<file path="config.mk">
export PLATFORM = ihp-sg13g2
export DESIGN_NAME = alu_pipe
export DESIGN_NICKNAME = d
export VERILOG_FILES = /design/src/rtl/alu_pipe.sv
export SDC_FILE = /design/constraint.sdc
export NUM_CORES = 1
export LEC_CHECK = 0
export ABC_AREA = 1
export BUFFER_PORTS_ARGS = -buffer_cell sg13g2_buf_1
export CAP_MARGIN = 20
export CORE_UTILIZATION = 62
export DETAILED_ROUTE_END_ITERATION = 10
export PLACE_DENSITY_LB_ADDON = 0.3
export SYNTH_ARGS = -nofsm -noshare
export SYNTH_HDL_FRONTEND = slang
export SYNTH_SLANG_ARGS = --single-unit
</file>
<file path="constraint.sdc">
create_clock -name clk -period 3.65 [get_ports clk]
set_input_delay 0.365 -clock clk [delete_from_list [all_inputs] [get_ports clk]]
set_output_delay 0.365 -clock clk [all_outputs]
set_load 0.005 [all_outputs]
</file>
<file path="src/rtl/alu_pipe.sv">
// Two-stage pipelined Beta ALU execute unit with valid/ready handshakes.
// Stage 1 registers operands; stage 2 registers the selected result and adder flags.
module alu_pipe #(
  parameter int unsigned TAG_W = 5
) (
  input  logic             clk,
  input  logic             reset,
  input  logic             in_valid,
  output logic             in_ready,
  input  logic [31:0]      in_a,
  input  logic [31:0]      in_b,
  input  logic [5:0]       in_alufn,
  input  logic [TAG_W-1:0] in_tag,
  output logic             out_valid,
  input  logic             out_ready,
  output logic [31:0]      out_y,
  output logic             out_z,
  output logic             out_v,
  output logic             out_n,
  output logic             out_illegal,
  output logic [TAG_W-1:0] out_tag
);

  typedef enum logic [1:0] {
    GRP_ARITH = 2'b00,
    GRP_BOOL  = 2'b01,
    GRP_SHIFT = 2'b10,
    GRP_CMP   = 2'b11
  } grp_e;

  logic             s1_valid;
  logic [31:0]      s1_a;
  logic [31:0]      s1_b;
  logic [5:0]       s1_fn;
  logic [TAG_W-1:0] s1_tag;

  logic adv2;
  logic in_xfer;

  assign adv2     = s1_valid & (~out_valid | out_ready);
  assign in_ready = ~s1_valid | adv2;
  assign in_xfer  = in_valid & in_ready;

  grp_e        grp;
  logic        do_sub;
  logic [31:0] b_op;
  logic [31:0] sum;
  logic        zero;
  logic        ovf;
  logic        neg;
  logic        lt;
  logic [4:0]  shamt;

  assign grp    = grp_e'(s1_fn[5:4]);
  // Only group 00 with ALUFN[0]=0 adds; every other op derives flags from A-B.
  assign do_sub = ~((grp == GRP_ARITH) & ~s1_fn[0]);
  assign b_op   = do_sub ? ~s1_b : s1_b;
  assign sum    = s1_a + b_op + {31'b0, do_sub};
  assign zero   = (sum == '0);
  assign neg    = sum[31];
  assign ovf    = (s1_a[31] == b_op[31]) & (sum[31] != s1_a[31]);
  assign lt     = neg ^ ovf;
  assign shamt  = s1_b[4:0];

  logic [31:0] y;
  logic        ill;

  always_comb begin
    y   = '0;
    ill = 1'b0;
    case (grp)
      GRP_ARITH: y = sum;
      GRP_BOOL: begin
        for (int unsigned i = 0; i < 32; i++) begin
          y[i] = s1_fn[{1'b0, s1_b[i], s1_a[i]}];
        end
      end
      GRP_SHIFT: begin
        case (s1_fn[1:0])
          2'b00:   y = s1_a << shamt;
          2'b01:   y = s1_a >> shamt;
          2'b11:   y = 32'($signed(s1_a) >>> shamt);
          default: ill = 1'b1;
        endcase
      end
      GRP_CMP: begin
        case (s1_fn[2:1])
          2'b01:   y = {31'b0, zero};
          2'b10:   y = {31'b0, lt};
          2'b11:   y = {31'b0, zero | lt};
          default: ill = 1'b1;
        endcase
      end
    endcase
  end

  always_ff @(posedge clk) begin
    if (reset) begin
      s1_valid    <= 1'b0;
      s1_a        <= '0;
      s1_b        <= '0;
      s1_fn       <= '0;
      s1_tag      <= '0;
      out_valid   <= 1'b0;
      out_y       <= '0;
      out_z       <= 1'b0;
      out_v       <= 1'b0;
      out_n       <= 1'b0;
      out_illegal <= 1'b0;
      out_tag     <= '0;
    end else begin
      if (in_xfer) begin
        s1_valid <= 1'b1;
        s1_a     <= in_a;
        s1_b     <= in_b;
        s1_fn    <= in_alufn;
        s1_tag   <= in_tag;
      end else if (adv2) begin
        s1_valid <= 1'b0;
      end

      if (adv2) begin
        out_valid   <= 1'b1;
        out_y       <= y;
        out_z       <= zero;
        out_v       <= ovf;
        out_n       <= neg;
        out_illegal <= ill;
        out_tag     <= s1_tag;
      end else if (out_valid & out_ready) begin
        out_valid <= 1'b0;
      end
    end
  end

endmodule

</file>
<file path="ihp-sg13g2_excerpts/config.mk">
# Some lines of ihp-sg13g2/config.mk
# A value set with ?= is a default, which the design's own settings replace.
export DONT_USE_CELLS += \
sg13g2_lgcp_1 \
sg13g2_sighold \
sg13g2_slgcp_1 \
sg13g2_dfrbp_2
export MIN_ROUTING_LAYER    ?= Metal2
export MAX_ROUTING_LAYER    ?= Metal5
</file>
<file path="ihp-sg13g2_excerpts/tech.lef">
# Some lines of ihp-sg13g2/lef/sg13g2_tech.lef
LAYER Metal2
  TYPE ROUTING ;
  DIRECTION VERTICAL ;
  PITCH 0.48 ;
  WIDTH 0.20 ;
END Metal2
LAYER Metal3
  TYPE ROUTING ;
  DIRECTION HORIZONTAL ;
  PITCH 0.42 ;
  WIDTH 0.20 ;
END Metal3
LAYER Metal4
  TYPE ROUTING ;
  DIRECTION VERTICAL ;
  PITCH 0.48 ;
  WIDTH 0.20 ;
END Metal4
LAYER Metal5
  TYPE ROUTING ;
  DIRECTION HORIZONTAL ;
  PITCH 0.42 ;
  WIDTH 0.20 ;
END Metal5
# Some lines of ihp-sg13g2/lef/sg13g2_stdcell.lef
SITE CoreSite
  CLASS CORE ;
  SIZE 0.48 BY 3.78 ;
END CoreSite
</file>
<file path="ihp-sg13g2_excerpts/setRC.tcl">
# Some lines of ihp-sg13g2/setRC.tcl
# Resistance in kohm and capacitance in pF, per um of wire. Final timing uses extracted values instead.
set_layer_rc -layer Metal2 -resistance 2.53519E-03 -capacitance 1.69121E-04
set_layer_rc -layer Metal3 -resistance 1.54329E-03 -capacitance 1.82832E-04
set_layer_rc -layer Metal4 -resistance 6.31424E-04 -capacitance 1.66454E-04
set_layer_rc -layer Metal5 -resistance 6.84051E-04 -capacitance 8.57431E-05
set_wire_rc -signal -resistance 2.07259E-03 -capacitance 1.73072E-04
set_wire_rc -clock -resistance 2.48603E-03 -capacitance 1.44812E-04
</file>
<file path="ihp-sg13g2_excerpts/cells.lib">
/* Excerpt of the cell library that the flow read, with its values unchanged. It holds, for a
   selection of cell families, the type with the most instances after synthesis (run 1). Some cells
   of the worst setup path after synthesis (run 1) are included. Some of that path's arcs have their
   delay table, in full. Everything else is left out. */
/* ihp-sg13g2/lib/sg13g2_stdcell_typ_1p20V_25C.lib */
library (sg13g2_stdcell_typ_1p20V_25C) {
  delay_model : table_lookup;
  capacitive_load_unit (1,pf);
  leakage_power_unit : "1pW";
  time_unit : "1ns";
  voltage_unit : "1V";
  nom_temperature : 25;
  nom_voltage : 1.2;
  operating_conditions (sg13g2_stdcell_typ_1p20V_25C) {
    process : 1;
    temperature : 25;
    voltage : 1.2;
  }
  lu_table_template (TIMING_DELAY_7x7ds1) {
    variable_1 : input_net_transition;
    variable_2 : total_output_net_capacitance;
  }
  cell (sg13g2_a21oi_1) {
    area : 9.072;
    cell_leakage_power : 114.477;
    pin (Y) {
      direction : "output";
      function : "!((A1*A2)+B1)";
      max_capacitance : 0.3;
    }
    pin (A1) {
      direction : "input";
      capacitance : 0.00301392;
    }
    pin (A2) {
      direction : "input";
      capacitance : 0.00304949;
    }
    pin (B1) {
      direction : "input";
      capacitance : 0.00287829;
    }
  }
  cell (sg13g2_buf_1) {
    area : 7.2576;
    cell_leakage_power : 110.317;
    pin (X) {
      direction : "output";
      function : "A";
      max_capacitance : 0.3;
    }
    pin (A) {
      direction : "input";
      capacitance : 0.00226339;
    }
  }
  cell (sg13g2_buf_8) {
    area : 23.5872;
    pin (X) {
      direction : "output";
      function : "A";
      max_capacitance : 2.4;
      timing () {
        related_pin : "A";
        timing_sense : positive_unate;
        timing_type : combinational;
        cell_fall (TIMING_DELAY_7x7ds1) {
          index_1 ("0.0186, 0.0966, 0.174, 0.3294, 0.6408, 1.263, 2.5074");
          index_2 ("0.001, 0.1872, 0.312, 0.5184, 0.864, 1.44, 2.4");
          values ( \
            "0.0630408, 0.128584, 0.164302, 0.222447, 0.319423, 0.480942, 0.749679", \
            "0.100198, 0.166951, 0.202729, 0.260967, 0.357986, 0.519298, 0.787991", \
            "0.124937, 0.193854, 0.229647, 0.287936, 0.384826, 0.546217, 0.814808", \
            "0.160674, 0.234479, 0.270332, 0.328381, 0.425315, 0.58644, 0.855168", \
            "0.209615, 0.292884, 0.329405, 0.386781, 0.483137, 0.643491, 0.912004", \
            "0.270826, 0.368124, 0.405768, 0.465241, 0.5607, 0.720198, 0.98756", \
            "0.347584, 0.465706, 0.509064, 0.569767, 0.666411, 0.82741, 1.09411" \
          );
        }
      }
    }
    pin (A) {
      direction : "input";
      capacitance : 0.00856578;
    }
  }
  cell (sg13g2_inv_1) {
    area : 5.4432;
    cell_leakage_power : 63.0032;
    pin (Y) {
      direction : "output";
      function : "!(A)";
      max_capacitance : 0.3;
    }
    pin (A) {
      direction : "input";
      capacitance : 0.00286745;
    }
  }
  cell (sg13g2_nand2_1) {
    area : 7.2576;
    cell_leakage_power : 81.2456;
    pin (Y) {
      direction : "output";
      function : "!(A*B)";
      max_capacitance : 0.3;
      timing () {
        related_pin : "A";
        timing_sense : negative_unate;
        timing_type : combinational;
        cell_fall (TIMING_DELAY_7x7ds1) {
          index_1 ("0.0186, 0.0966, 0.174, 0.3294, 0.6408, 1.263, 2.5074");
          index_2 ("0.001, 0.0234, 0.039, 0.0648, 0.108, 0.18, 0.3");
          values ( \
            "0.0301493, 0.124142, 0.187883, 0.29313, 0.469409, 0.762919, 1.25192", \
            "0.0529312, 0.165599, 0.230177, 0.335584, 0.511926, 0.805905, 1.2946", \
            "0.0657727, 0.201198, 0.27019, 0.377409, 0.55381, 0.84744, 1.33675", \
            "0.083334, 0.257155, 0.338092, 0.455491, 0.636576, 0.930417, 1.41947", \
            "0.108238, 0.339725, 0.442995, 0.58445, 0.789091, 1.09727, 1.58804", \
            "0.142924, 0.458353, 0.594399, 0.778627, 1.03151, 1.38982, 1.91688", \
            "0.191579, 0.617376, 0.80621, 1.05328, 1.38733, 1.84044, 2.47157" \
          );
        }
      }
    }
    pin (A) {
      direction : "input";
      capacitance : 0.00288593;
    }
    pin (B) {
      direction : "input";
      capacitance : 0.00297812;
    }
  }
  cell (sg13g2_o21ai_1) {
    area : 9.072;
    cell_leakage_power : 126.64;
    pin (Y) {
      direction : "output";
      function : "!((A1+A2)*B1)";
      max_capacitance : 0.3;
    }
    pin (A1) {
      direction : "input";
      capacitance : 0.00337155;
    }
    pin (A2) {
      direction : "input";
      capacitance : 0.0033406;
    }
    pin (B1) {
      direction : "input";
      capacitance : 0.00320963;
    }
  }
  cell (sg13g2_xnor2_1) {
    area : 14.5152;
    pin (Y) {
      direction : "output";
      function : "!(A^B)";
      max_capacitance : 0.3;
      timing () {
        related_pin : "B";
        timing_sense : non_unate;
        timing_type : combinational;
        cell_rise (TIMING_DELAY_7x7ds1) {
          index_1 ("0.0186, 0.0966, 0.174, 0.3294, 0.6408, 1.263, 2.5074");
          index_2 ("0.001, 0.0234, 0.039, 0.0648, 0.108, 0.18, 0.3");
          values ( \
            "0.04714, 0.18021, 0.270233, 0.418857, 0.667403, 1.08137, 1.77114", \
            "0.0754391, 0.216223, 0.306536, 0.455278, 0.70431, 1.11826, 1.80917", \
            "0.0931871, 0.250497, 0.341779, 0.490536, 0.739384, 1.15429, 1.84316", \
            "0.117208, 0.310498, 0.410206, 0.56315, 0.812356, 1.22616, 1.91621", \
            "0.149833, 0.402467, 0.524303, 0.697577, 0.959387, 1.37655, 2.06584", \
            "0.191337, 0.52849, 0.685582, 0.903255, 1.20989, 1.66133, 2.36013", \
            "0.243792, 0.692733, 0.905899, 1.19166, 1.58563, 2.13011, 2.91259" \
          );
        }
      }
    }
    pin (A) {
      direction : "input";
      capacitance : 0.00562179;
    }
    pin (B) {
      direction : "input";
      capacitance : 0.00508831;
    }
  }
}
</file>
* Word-level counts from Yosys, hierarchy flattened
Cells that the tools add are included.
** Cells by class
- $add $sub $neg :: 2
- $lt $le $gt $ge :: 32
- Eq/ne operators :: 10
- Shift operators :: 3
- Muxes and demuxes :: 75
- Bitwise operators :: 14
- Reductions and logical operators :: 7
** Operator list (count)
- $lt A2 B4 Y1 const B :: 32
- $pmux W32 S4 :: 1
- $pmux W32 S3 :: 1
- $bmux W1 S2 :: 32
- $mux W1 :: 38
- $add A32 B1 Y32 :: 1
- $add A32 B32 Y32 :: 1
- $logic_not A32 Y1 :: 1
- $mux W32 :: 1
- $not A32 Y32 :: 1
- $shl A32 B5 Y32 :: 1
- $shr A32 B5 Y32 :: 1
- $sshr A32 B5 Y32 :: 1
- $eq A2 B2 Y1 const B :: 5
- $eq A2 B1 Y1 const B :: 3
- $reduce_or A3 Y1 :: 2
- $and A1 B1 Y1 :: 5
- $logic_not A2 Y1 :: 2
- $not A1 Y1 :: 4
- $reduce_bool A2 Y1 :: 2
- $or A1 B1 Y1 :: 3
- $pmux W1 S3 :: 1
- $pmux W1 S2 :: 1
- $eq A1 B1 Y1 :: 1
- 2 further kinds :: 2
** Storage, ports and cells
- Bits in registers :: 118
- Bits of input ports :: 79
- Output and inout bits :: 43

* Depth between registers and ports, before layout
Gate-level depths: netlist (run 1).
- Word-level depth :: 11
- Depth in mapped cells :: 42
- Mapped depth without buffers :: 39

* Worst setup path after synthesis (run 1)
No wires, ideal clock.
- Path kind :: register to register
- From :: register s1_fn[5]
- To :: register out_y[0]
- Data arrival time :: 3.130 ns
- Data required time :: 3.528 ns
- Slack :: 0.398 ns
- Cell stages (with the launch flop) :: 41
- Buffers on the path :: 4
- Clock period less this slack :: 3.252 ns
- Path through :: dfrbpq_1 buf_8 nor2_2 buf_8 nand2_2 buf_8 buf_16 xnor2_1 nand2b_2 nand2_1 nor2_2 nand3_1 nand2_2 nand2_2 nand2_2 nand3_1 nand2_2 nand3_1 [... 5 more ...] nand3_1 nand2_2 nand3_1 nand2_2 nand3_1 nand2_2 nand3_1 nand2_1 nand2_1 xnor2_1 nand3_1 nor2_2 nand3_1 nor2_2 nand3_1 nand2_2 nand2_2 a21oi_2
** On the way
- Cells in the longest elaborated chain, start to end :: 11
** Ends and longest elaborated chain
- start: declaration :: line 34 : logic [5:0] s1_fn;
- start signal: assignment :: line 116 : s1_fn <= in_alufn;
- $logic_not A2 Y1 :: line 56, 71
- $and A1 B1 Y1 :: line 56 : assign do_sub = ~((grp == GRP_ARITH) & ~s1_fn[0]);
- $mux W32 :: line 57 : assign b_op = do_sub ? ~s1_b : s1_b;
- $add A32 B32 Y32 :: line 58 : assign sum = s1_a + b_op + {31'b0, do_sub};
- $add A32 B1 Y32 :: line 58
- $ne A1 B1 Y1 :: line 61 : assign ovf = (s1_a[31] == b_op[31]) & (sum[31] != s1_a[31]);
- $and A1 B1 Y1 :: line 61
- $xor A1 B1 Y1 :: line 62 : assign lt = neg ^ ovf;
- $or A1 B1 Y1 :: line 90 : 2'b11: y = {31'b0, zero | lt};
- $pmux W1 S3 :: line 87 : case (s1_fn[2:1])
- $pmux W32 S4 * :: line 71 : case (grp)
- end signal: assignment :: line 124 : out_y <= y;
- end: declaration :: line 16 : output logic [31:0] out_y,
Mark *: on every way between the ends. The rest lies on a longest branch, timed or not.
A chain may end at the register's enable or synchronous reset.

* Worst setup path after layout (run 1)
Same ends and word-level chain as after synthesis.

* Cells and area after synthesis (run 1), for the excerpt's cell types
** Cells by type
- a21oi_1 :: count 352, total area 3193.3 µm²
- o21ai_1 :: count 270, total area 2449.4 µm²
- nand2_1 :: count 244, total area 1770.9 µm²
- inv_1 :: count 174, total area 947.1 µm²
- buf_1 :: count 154, total area 1117.7 µm²
- xnor2_1 :: count 40, total area 580.6 µm²
- buf_8 :: count 3, total area 70.8 µm²
- types not in the excerpt (26) :: count 575, total area 10336.0 µm²
- all cells :: count 1812, total area 20465.8 µm²

* Slew, load and delay along the worst setup path after synthesis (run 1)
No wires, ideal clock.
** Launch
- Path kind :: register to register
- Clock arrival at the launching flip-flop :: 0.0000 ns
** Arcs
- dfrbpq_1 :: arc CLK -> Q, edges rise -> fall, slew at the input 0.0000 ns, load capacitance 0.0084 pF, cell delay 0.1635 ns, output arrival 0.1635 ns
- buf_8 :: arc A -> X, edges fall -> fall, slew at the input 0.0358 ns, load capacitance 0.0146 pF, cell delay 0.0760 ns, output arrival 0.2395 ns
- nor2_2 :: arc A -> Y, edges fall -> rise, slew at the input 0.0217 ns, load capacitance 0.0087 pF, cell delay 0.0634 ns, output arrival 0.3029 ns
- buf_8 :: arc A -> X, edges rise -> rise, slew at the input 0.0592 ns, load capacitance 0.0206 pF, cell delay 0.0833 ns, output arrival 0.3862 ns
- nand2_2 :: arc A -> Y, edges rise -> fall, slew at the input 0.0257 ns, load capacitance 0.0084 pF, cell delay 0.0463 ns, output arrival 0.4325 ns
- buf_8 :: arc A -> X, edges fall -> fall, slew at the input 0.0387 ns, load capacitance 0.0326 pF, cell delay 0.0838 ns, output arrival 0.5163 ns
- buf_16 :: arc A -> X, edges fall -> fall, slew at the input 0.0283 ns, load capacitance 0.0478 pF, cell delay 0.0761 ns, output arrival 0.5924 ns
- xnor2_1 :: arc B -> Y, edges fall -> rise, slew at the input 0.0252 ns, load capacitance 0.0079 pF, cell delay 0.0908 ns, output arrival 0.6832 ns
- nand2b_2 :: arc A_N -> Y, edges rise -> rise, slew at the input 0.0988 ns, load capacitance 0.0091 pF, cell delay 0.1203 ns, output arrival 0.8035 ns
- nand2_1 :: arc A -> Y, edges rise -> fall, slew at the input 0.0389 ns, load capacitance 0.0115 pF, cell delay 0.0825 ns, output arrival 0.8860 ns
- nor2_2 :: arc A -> Y, edges fall -> rise, slew at the input 0.0787 ns, load capacitance 0.0031 pF, cell delay 0.0642 ns, output arrival 0.9502 ns
- nand3_1 :: arc C -> Y, edges rise -> fall, slew at the input 0.0398 ns, load capacitance 0.0055 pF, cell delay 0.0916 ns, output arrival 1.0419 ns
- [... 17 more ...]
- nand3_1 :: arc A -> Y, edges rise -> fall, slew at the input 0.0465 ns, load capacitance 0.0112 pF, cell delay 0.1171 ns, output arrival 2.3745 ns
- nand2_1 :: arc A -> Y, edges fall -> rise, slew at the input 0.1179 ns, load capacitance 0.0029 pF, cell delay 0.0545 ns, output arrival 2.4290 ns
- nand2_1 :: arc A -> Y, edges rise -> fall, slew at the input 0.0421 ns, load capacitance 0.0051 pF, cell delay 0.0551 ns, output arrival 2.4842 ns
- xnor2_1 :: arc B -> Y, edges fall -> rise, slew at the input 0.0451 ns, load capacitance 0.0060 pF, cell delay 0.0872 ns, output arrival 2.5713 ns
- nand3_1 :: arc C -> Y, edges rise -> fall, slew at the input 0.0851 ns, load capacitance 0.0058 pF, cell delay 0.1094 ns, output arrival 2.6807 ns
- nor2_2 :: arc A -> Y, edges fall -> rise, slew at the input 0.0777 ns, load capacitance 0.0031 pF, cell delay 0.0639 ns, output arrival 2.7446 ns
- nand3_1 :: arc B -> Y, edges rise -> fall, slew at the input 0.0410 ns, load capacitance 0.0055 pF, cell delay 0.0882 ns, output arrival 2.8328 ns
- nor2_2 :: arc B -> Y, edges fall -> rise, slew at the input 0.0725 ns, load capacitance 0.0062 pF, cell delay 0.0632 ns, output arrival 2.8960 ns
- nand3_1 :: arc C -> Y, edges rise -> fall, slew at the input 0.0531 ns, load capacitance 0.0055 pF, cell delay 0.0962 ns, output arrival 2.9922 ns
- nand2_2 :: arc A -> Y, edges fall -> rise, slew at the input 0.0866 ns, load capacitance 0.0057 pF, cell delay 0.0455 ns, output arrival 3.0378 ns
- nand2_2 :: arc A -> Y, edges rise -> fall, slew at the input 0.0353 ns, load capacitance 0.0059 pF, cell delay 0.0434 ns, output arrival 3.0812 ns
- a21oi_2 :: arc A1 -> Y, edges fall -> rise, slew at the input 0.0332 ns, load capacitance 0.0014 pF, cell delay 0.0485 ns, output arrival 3.1297 ns
** At the end point
- Data arrival time :: 3.1297 ns
- Data required time :: 3.5278 ns
- Slack :: 0.3981 ns

==> results of run 1 <==
[power by group through the flow]
stage	sequential, mW	combinational [mW]	clock [mW]
after floorplan	1.90	0.838	0
after global placement	1.93	1.08	0
after detailed placement	1.93	1.11	0
after CTS	1.92	1.14	1.87
after global routing	1.93	1.34	1.94
final	1.92	1.24	1.87
[through the flow]
stage / hold slack (ns) / std cells / utilization (%)
3_5_place_dp: 0.2820 / 2064 / 69.03
6_report: 0.1538 / 2160 / 75.04
5_1_grt: 0.09692 / 2160 / 75.04
3_3_place_gp: 0.2762 / 2064 / 69.03
4_1_cts: 0.1298 / 2127 / 73.99
2_1_floorplan: 0.2692 / 1929 / -
[worst max-delay path: cells and delay by family, from the launching register on]
kind	cells	cell delay, ns
buffers and inverters	3	0.29
flip-flops	1	0.22
XOR/XNOR	1	0.10
AO/OA/AOI/OAI	3	0.31
AND/OR/NAND/NOR	32	2.69
[cell usage in the layout, fill, tap and decap left out, types with 34 or more instances in the layout]
master | Yosys | final
nand2_2 | 34 | 42
buf_1 | 154 | 329
dfrbpq_1 | 118 | 116
o21ai_1 | 270 | 270
nand2_1 | 244 | 236
a21oi_1 | 352 | 348
tiehi | 1 | 118
nand3_1 | 79 | 79
nor2_1 | 114 | 111
xnor2_1 | 40 | 40
inv_1 | 174 | 183
buf_8 | 3 | 34
nand2b_1 | 58 | 58
[repair_timing]
item                       4_1_cts  5_1_grt
gates resized for setup          0       24
setup buffers                    4       34
setup endpoints to repair        2        9
pin swaps                        1       24
[final timing paths]
check	depth (start not counted)	start	slack, ns	to
min	2	reset	0.15	out_valid
min reg2reg	2	s1_tag[3]	0.29	s1_tag[3]
max reg2reg	39	s1_fn[5]	-0.07	out_y[0]
max	39	s1_fn[5]	-0.07	out_y[0]
[routing by layer]
layer	GRT usage, %	wire length, um
Metal5	0.1101	588
Metal4	2.252	8156
Metal3	24.45	25240
Metal2	40.15	26220
[flip-flops by register name (all words and copies together) (netlist names)]
signal and count:
out_v 1, out_n 1, s1_valid 1, s1_a 32, out_z 1, s1_fn 6
out_y 32, s1_b 32, s1_tag 5, out_illegal 1, out_valid 1, out_tag 5
[logic make-up (layout without fill, tap and decap cells)]
group / count (synthesis) / in the layout / share of synthesized area (%)
buf+inv: 340 / 571 / 11.04
flops: 118 / 118 / 28.25
xor+xnor: 47 / 47 / 3.333
simple gates: 608 / 608 / 24.33
compound gates: 673 / 673 / 30.80
mux: 25 / 25 / 2.216
other cells: 1 / 118 / 0.03546
[final cells by class]
class | instances | area [um^2]
Inverter | 176 | 967.1
Tie cell | 118 | 856.4
Clock inverter | 10 | 54.43
Multi-Input combinational cell | 1353 | 12490
Sequential cell | 118 | 5784
Clock buffer | 49 | 1504
Fill cell | 1548 | 8025
Timing Repair Buffer | 336 | 2471
==> run summary, run 1 <==
placed inst area: 0.02219 mm^2
Hold Crit Class: primary input to register
unrepaired setup endpoints after global routing: yes
die width: 216.7 um
clk slew on worst S/H paths: 0.03 ns
max_slew headroom: 81.22%
fin. max-slew vios: 0
cts bufs inserted: 49
TritonCTS clock tree: built
Required @ worst endpoint: 3.90 ns
top post-synthesis cells by area: dfrbpq_1, a21oi_1, o21ai_1, nand2_1, buf_1
drc violations: 0
MaxCap Viol Count: 0
LEAKAGE: 638.7 nW
failing checks: max-fanout violations, negative setup slack
GRT Total Usage: 16.25%
effective utilization at floorplan: 63.66%
synthesis-to-finish area growth: 17.87%
Critical Path Most Common Cell: nand2_2
deepest clock path buffer count: 3
clock latency at the later pin of the worst-skew pair: 0.39 ns
drt initial violations: 1553
CP max stage delay: 0.22 ns
Startpoint Class: register
Overflow after GRT: 0
Max VDD drop: 6.998 mV
Routed WL per cell: 27.87 um
First-pass DRT Iterations: 5
final period utilization: 102.0%
clock network power share: 37.1%
vias in the first global route: 13190
Final Power: 5.034 mW
drt via density: 6.777
die area: 0.04695 mm^2
register area share after synthesis: 28.25%
share of power burned in registers: 38.2%
Site Rows: 47
flops & latches, synth: 118
gpl congestion: 0.6199
pre-CTS WS: -0.03799 ns
number of tapcells: 0
CP Class: register to register
Clock Skews: 0.03022 ns
Antenna Violating Nets Remaining: 0
H-tree depth: 5
status: finished, violations left
actual slew at the worst max-slew pin: 0.4709 ns
count of final setup violators: 3
Crit-path slowest cell: dfrbpq_1
Post-CTS Hold Buffers: 0
cell area after layout: 0.02412 mm^2
ANT cells: 0
fin nets: 2231
max-fanout violation count: 1
crit end category: register
DP Wirelength: 46.36 mm
height of the die: 216.7 um
setup ws final: -0.07249 ns
Synth Flop Type: dfrbpq_1
Switching Share: 28.57%
highest net fanout along the worst path: 6
Comb pwr share: 24.6%
NetSw: 1.438 mW
Cell Area, Synth: 0.02047 mm^2
top-area cell type share of the netlist area: 28.25%
total wire length: 60.20 mm
largest net degree at the start of global routing: 17
WP data arrival: 3.98 ns
Avg Inst Size Synth: 11.29 um^2
Power Dens Cells: 208.7 mW/mm^2
most frequent cell after synthesis: a21oi_1
max frequency: 268.6 MHz
Synth area leader: dfrbpq_1
Internal: 3.595 mW
Clk Tree Root Cell: buf_8
first-pass GRT wire length: 90.12 mm
initial antenna violation count: 0
Ys Warns: 1
Hold Fails Final Rpt: 0
io pins: 122
# port buffers: 121
core area: 0.03215 mm^2
post-synthesis instance total: 1812
min cycle time layout: 3.722 ns
setup_tns: -0.1167 ns
Unique masters post-synth: 33
Synth top cells by count: a21oi_1, o21ai_1, nand2_1, inv_1, buf_1
share of cells above drive strength 1: 5.556%
CTS Sinks: 118
vias: 14640
No activity file was read; power rests on OpenSTA's default activity.
==> run 2, diff against run 1 <==
--- a/config.mk
+++ b/config.mk
@@ -8,7 +8,8 @@
 export ABC_AREA = 1
 export BUFFER_PORTS_ARGS = -buffer_cell sg13g2_buf_1
 export CAP_MARGIN = 20
-export CORE_UTILIZATION = 62
+export CORE_UTILIZATION = 56
+export CTS_CLUSTER_SIZE = 5
 export DETAILED_ROUTE_END_ITERATION = 10
 export PLACE_DENSITY_LB_ADDON = 0.3
 export SYNTH_ARGS = -nofsm -noshare
==> constraint.sdc (replaced) <==
create_clock -name clk -period 2.99 [get_ports clk]
set_input_delay 0.299 -clock clk [delete_from_list [all_inputs] [get_ports clk]]
set_output_delay 0.299 -clock clk [all_outputs]
set_load 0.005 [all_outputs]
==> run 2 against run 1 <==
Effect of this change: the run still ends with max-fanout violations, negative setup slack unresolved; count of clock-buffer cells in the layout is the same; register-to-register slack worse by 0.48 ns; wire length decreased by 1.5%; non-clock buffer count up 122; worst hold slack got worse by 0.056 ns; critical path type unchanged; maximum frequency grew 5.1%; highest routed layer unchanged; power is 24% higher; sequential share of layout area is 0.89 points lower; utilization fell by 5.5 points.
==> run summary, run 2 (synthesis results as in run 1) <==
status: finished, violations left
failing checks: max-fanout violations, negative setup slack
Routed WL per cell: 25.97 um
Clk Tree Root Cell: buf_8
crit end category: register
synthesis-to-finish area growth: 22.41%
Register Area: 0.005784 mm^2
Startpoint Class: register
biggest regs: out_y (32), s1_a (32), s1_b (32)
effective utilization at floorplan: 56.83%
hold_ws: 0.09750 ns
NetSw: 1.779 mW
largest net degree at the start of global routing: 17
DP Wirelength: 47.54 mm
highest net fanout along the worst path: 6
TritonCTS clock tree: built
io pins: 122
Max VDD drop: 9.644 mV
GRT Total Usage: 15.09%
max_slew headroom: 81.08%
fillers: 1897
Crit-path slowest cell: dfrbpq_2
actual slew at the worst max-slew pin: 0.4744 ns
max-fanout violation count: 1
first-pass GRT wire length: 90.48 mm
share of power burned in registers: 37.3%
# port buffers: 121
vias in the first global route: 13650
setup ws final: -0.5519 ns
clk slew on worst S/H paths: 0.02 ns
cts bufs inserted: 49
multi-input combinational cell area: 0.01254 mm^2
CTS Sinks: 118
Switching Share: 28.46%
min cycle time layout: 3.542 ns
Hold Path Stages: 2
final period utilization: 118.5%
Post-CTS Hold Buffers: 0
Overflow after GRT: 0
number of tapcells: 0
First-pass DRT Iterations: 7
unrepaired setup endpoints after global routing: yes
commonest non-fill, non-tap cell in the layout: buf_1
Critical Path Most Common Cell: nand2_2
initial antenna violation count: 0
drt via density: 6.408
share of cells above drive strength 1: 5.828%
fin nets: 2353
CP max stage delay: 0.18 ns
max frequency: 282.3 MHz
clock latency at the later pin of the worst-skew pair: 0.37 ns
LEAKAGE: 815.3 nW
R2R cell count: 38
Comb pwr share: 26.1%
commonest cells after routing, fill and taps aside: buf_1, a21oi_1, o21ai_1
Hold Crit Class: primary input to register
Final Power: 6.250 mW
clock network power share: 36.5%
CP Class: register to register
ANT cells: 0
Internal: 4.470 mW
drc violations: 0
total wire length: 59.27 mm
H-tree depth: 5
Power Dens Cells: 249.5 mW/mm^2
core area: 0.03602 mm^2
cell area after layout: 0.02505 mm^2
count of final setup violators: 13
Antenna Violating Nets Remaining: 0
Hold Fails Final Rpt: 0
WP data arrival: 3.78 ns
Site Rows: 50
MaxCap Viol Count: 0
deepest clock path buffer count: 3
placed inst area: 0.02310 mm^2
fin. max-slew vios: 0
Clock Skews: 0.007793 ns
Required @ worst endpoint: 3.23 ns
gpl congestion: 0.5900
die width: 226.2 um
drt initial violations: 1430
height of the die: 226.2 um
vias: 14620
Final Core Density: 69.56%
die area: 0.05116 mm^2
-- run 2: final cells by class --
type                    instances  share of cell area (%)
repair buffers                458                   13.36
flip-flops and latches        118                   23.09
multi-input cells            1353                   50.05
clock inverters                10                  0.2173
inverters                     176                   3.860
clock buffers                  49                   6.004
tie cells                     118                   3.418
-- run 2: path summary, 6_finish.rpt --
kind             start   endpoint  slack [ns]
max           s1_fn[4]   out_y[0]       -0.55
min              reset  out_valid         0.1
max reg2reg   s1_fn[4]   out_y[0]       -0.55
min reg2reg  s1_tag[4]  s1_tag[4]        0.29
-- run 2: through the flow --
step	instances	worst slack [ns]	TNS [ns]
finish	2282	-0.5519	-3.917
floorplan	1929	-0.1873	-0.2575
detailed placement	2188	-0.5723	-3.364
global placement	2188	-0.3877	-1.678
CTS	2274	-0.4549	-2.962
global route	2282	-0.8407	-7.350
-- run 2: timing repair --
action	4_1_cts	5_1_grt
endpoints found under the setup margin	12	16
gates resized for setup	11	25
setup buffers	28	14
pin swaps	10	13
endpoints found under the hold margin	0	0
-- run 2: per-layer routing --
metal	wire (um)	vias up	track usage, %	part of all wire, %
Metal1	-	6977	-	-
Metal5	492	-	0.07475	0.83
Metal4	7324	51	2.110	12
Metal3	24430	1022	22.63	41
Metal2	27020	6572	37.34	46
-- run 2: worst max-delay path: cells and delay by family, from the launching register on --
family | cells | cell delay, ns
AOI/OAI and AO/OA | 1 | 0.07
xor gates and xnor gates | 2 | 0.24
and+or+nand+nor | 32 | 2.58
DFF | 1 | 0.18
buffers and inverters | 3 | 0.31
-- run 2: power groups by stage --
stage	clock network [mW]	logic, mW	registers [mW]
2_1_floorplan	0	1.02	2.31
3_3_place_gp	0	1.46	2.34
3_5_place_dp	0	1.50	2.35
4_1_cts	2.28	1.56	2.33
5_1_grt	2.36	1.78	2.34
6_report	2.28	1.63	2.33
==> run 3, diff against run 2 <==
--- a/config.mk
+++ b/config.mk
@@ -8,7 +8,7 @@
 export ABC_AREA = 1
 export BUFFER_PORTS_ARGS = -buffer_cell sg13g2_buf_1
 export CAP_MARGIN = 20
-export CORE_UTILIZATION = 56
+export CORE_UTILIZATION = 62
 export CTS_CLUSTER_SIZE = 5
 export DETAILED_ROUTE_END_ITERATION = 10
 export PLACE_DENSITY_LB_ADDON = 0.3
==> constraint.sdc (replaced) <==
create_clock -name clk -period 3.5 [get_ports clk]
set_input_delay 0.35 -clock clk [delete_from_list [all_inputs] [get_ports clk]]
set_output_delay 0.35 -clock clk [all_outputs]
set_load 0.005 [all_outputs]
==> run 3 against run 2 <==
Effect of this change: the run still ends with max-fanout violations, negative setup slack unresolved; flip-flop and latch count unchanged; register-to-register slack improved by 0.27 ns; clock power decreased by 15%.
==> run summary, run 3 (synthesis results as in run 1) <==
status: finished, violations left
failing checks: max-fanout violations, negative setup slack
clk slew on worst S/H paths: 0.02 ns
Hold Startpoint: reset
Hold Path Stages: 2
clock network power share: 37.1%
ANT cells: 0
CP Class: register to register
Metal4 Use GR: 2.234%
vias in the first global route: 13210
cell area after layout: 0.02425 mm^2
drc violations: 0
count of final setup violators: 3
multi-input combinational cell area: 0.01247 mm^2
Global Route Metal3 Usage: 24.56%
cts bufs inserted: 49
hold_ws: 0.1750 ns
H-tree depth: 5
final period utilization: 107.9%
Overflow after GRT: 0
drt initial violations: 1539
Max VDD drop: 5.230 mV
placed inst area: 0.02225 mm^2
share of power burned in registers: 38.2%
Required @ worst endpoint: 3.74 ns
pre-CTS WS: -0.1872 ns
commonest cells after routing, fill and taps aside: a21oi_1, buf_1, o21ai_1
Antenna Violating Nets Remaining: 0
Hold Crit Endpoint: s1_valid
Clk Tree Root Cell: buf_8
RR Startpoint: s1_fn[0]
setup ws final: -0.2777 ns
Register Area: 0.005784 mm^2
grt peak-use layer: Metal2
gpl congestion: 0.6161
LEAKAGE: 639.2 nW
GRT Total Usage: 15.91%
NetSw: 1.486 mW
highest net fanout along the worst path: 8
TritonCTS clock tree: built
R2R cell count: 38
First-pass DRT Iterations: 5
fillers: 1517
synthesis-to-finish area growth: 18.48%
Site Rows: 47
R2R Path End: out_y[0]
DP Wirelength: 45.82 mm
# port buffers: 121
deepest clock path buffer count: 3
crit end category: register
Crit-path slowest cell: dfrbpq_1
flop2flop setup slack: -0.28 ns
core area: 0.03215 mm^2
first-pass GRT wire length: 88.19 mm
Critical Path Most Common Cell: nand3_1
min cycle time layout: 3.778 ns
initial antenna violation count: 0
Startpoint Class: register
Comb pwr share: 24.7%
share of cells above drive strength 1: 5.229%
effective utilization at floorplan: 63.66%
WP data arrival: 4.02 ns
biggest regs: out_y (32), s1_a (32), s1_b (32)
MaxCap Viol Count: 0
max frequency: 264.7 MHz
drt via density: 6.654
unrepaired setup endpoints after global routing: yes
Hold Crit Class: primary input to register
max-fanout violation count: 1
number of tapcells: 0
Final Core Density: 75.43%
Switching Share: 28.36%
largest net degree at the start of global routing: 17
CP max stage delay: 0.20 ns
io pins: 122
die area: 0.04695 mm^2
Metal2 Usage GRT: 38.46%
clock latency at the later pin of the worst-skew pair: 0.37 ns
Routed WL per cell: 27.02 um
CTS Sinks: 118
fin nets: 2251
Internal: 3.754 mW
Power Dens Cells: 216.1 mW/mm^2
vias: 14510
die width: 216.7 um
height of the die: 216.7 um
fin. max-slew vios: 0
total wire length: 58.90 mm
max_slew headroom: 79.60%
actual slew at the worst max-slew pin: 0.5116 ns
Clock Skews: 0.007692 ns
Post-CTS Hold Buffers: 0
Hold Fails Final Rpt: 0
[run 3: cell count changes in the layout (fill, tap and decap cells not counted), sizes merged]
cell | previous run | this run
buf | 507 | 405
[run 3: area by class of cell]
class,count,share of cell area (%)
clock buffers,49,6.203
multi-input cells,1353,51.42
tie cells,118,3.532
clock inverters,10,0.2245
inverters,176,3.988
repair buffers,356,10.78
flip-flops and latches,118,23.85
[run 3: how the worst max path moves through the flow]
stage                    end  slack, ns  startpoint  depth (start not counted)
floorplan           out_y[0]       0.25    s1_fn[5]                         40
global placement    out_y[0]       0.01    s1_fn[5]                         37
detailed placement  out_y[0]      -0.19    s1_fn[5]                         37
CTS                 out_y[0]    0.00001    s1_fn[5]                         38
global route        out_y[0]      -0.50    s1_fn[0]                         38
finish              out_y[0]      -0.28    s1_fn[0]                         38
[run 3: repair_timing]
action | 4_1_cts | 5_1_grt
pin swaps | 16 | 20
setup buffers | 30 | 22
resized for setup | 5 | 14
endpoints found under the hold margin | 0 | 0
setup endpoints to repair | 2 | 8
[run 3: power by group through the flow]
| stage | Combinational [mW] | Sequential, mW | Clock (mW) |
|---|---|---|---|
| finish | 1.30 | 2.00 | 1.94 |
| global route | 1.40 | 2.01 | 2.01 |
| global placement | 1.13 | 2.01 | 0 |
| detailed placement | 1.16 | 2.01 | 0 |
| CTS | 1.21 | 2.00 | 1.94 |
| floorplan | 0.874 | 1.98 | 0 |
[run 3: worst max-delay path, delay by kind of cell (launching register included)]
kind	cells	cell delay (ns)
AND/OR/NAND/NOR	32	2.90
buffers and inverters	3	0.28
AO/OA/AOI/OAI	3	0.28
flip-flops	1	0.20
[run 3: metal layers]
metal	share of wire (%)	routed length, um	vias to the layer above
Metal1	-	-	6764
Metal2	44	25730	6517
Metal3	42	24920	1131
Metal4	13	7524	93
Metal5	1.2	719	-
[run 3: per-stage QoR]
step | power (mW) | TNS, ns | instances
after detailed placement | 3.173 | -0.2472 | 2072
after global routing | 5.424 | -1.734 | 2180
after global placement | 3.141 | 0 | 2072
after floorplan | 2.850 | 0 | 1929
final | 5.241 | -0.5604 | 2180
after CTS | 5.146 | 0 | 2161
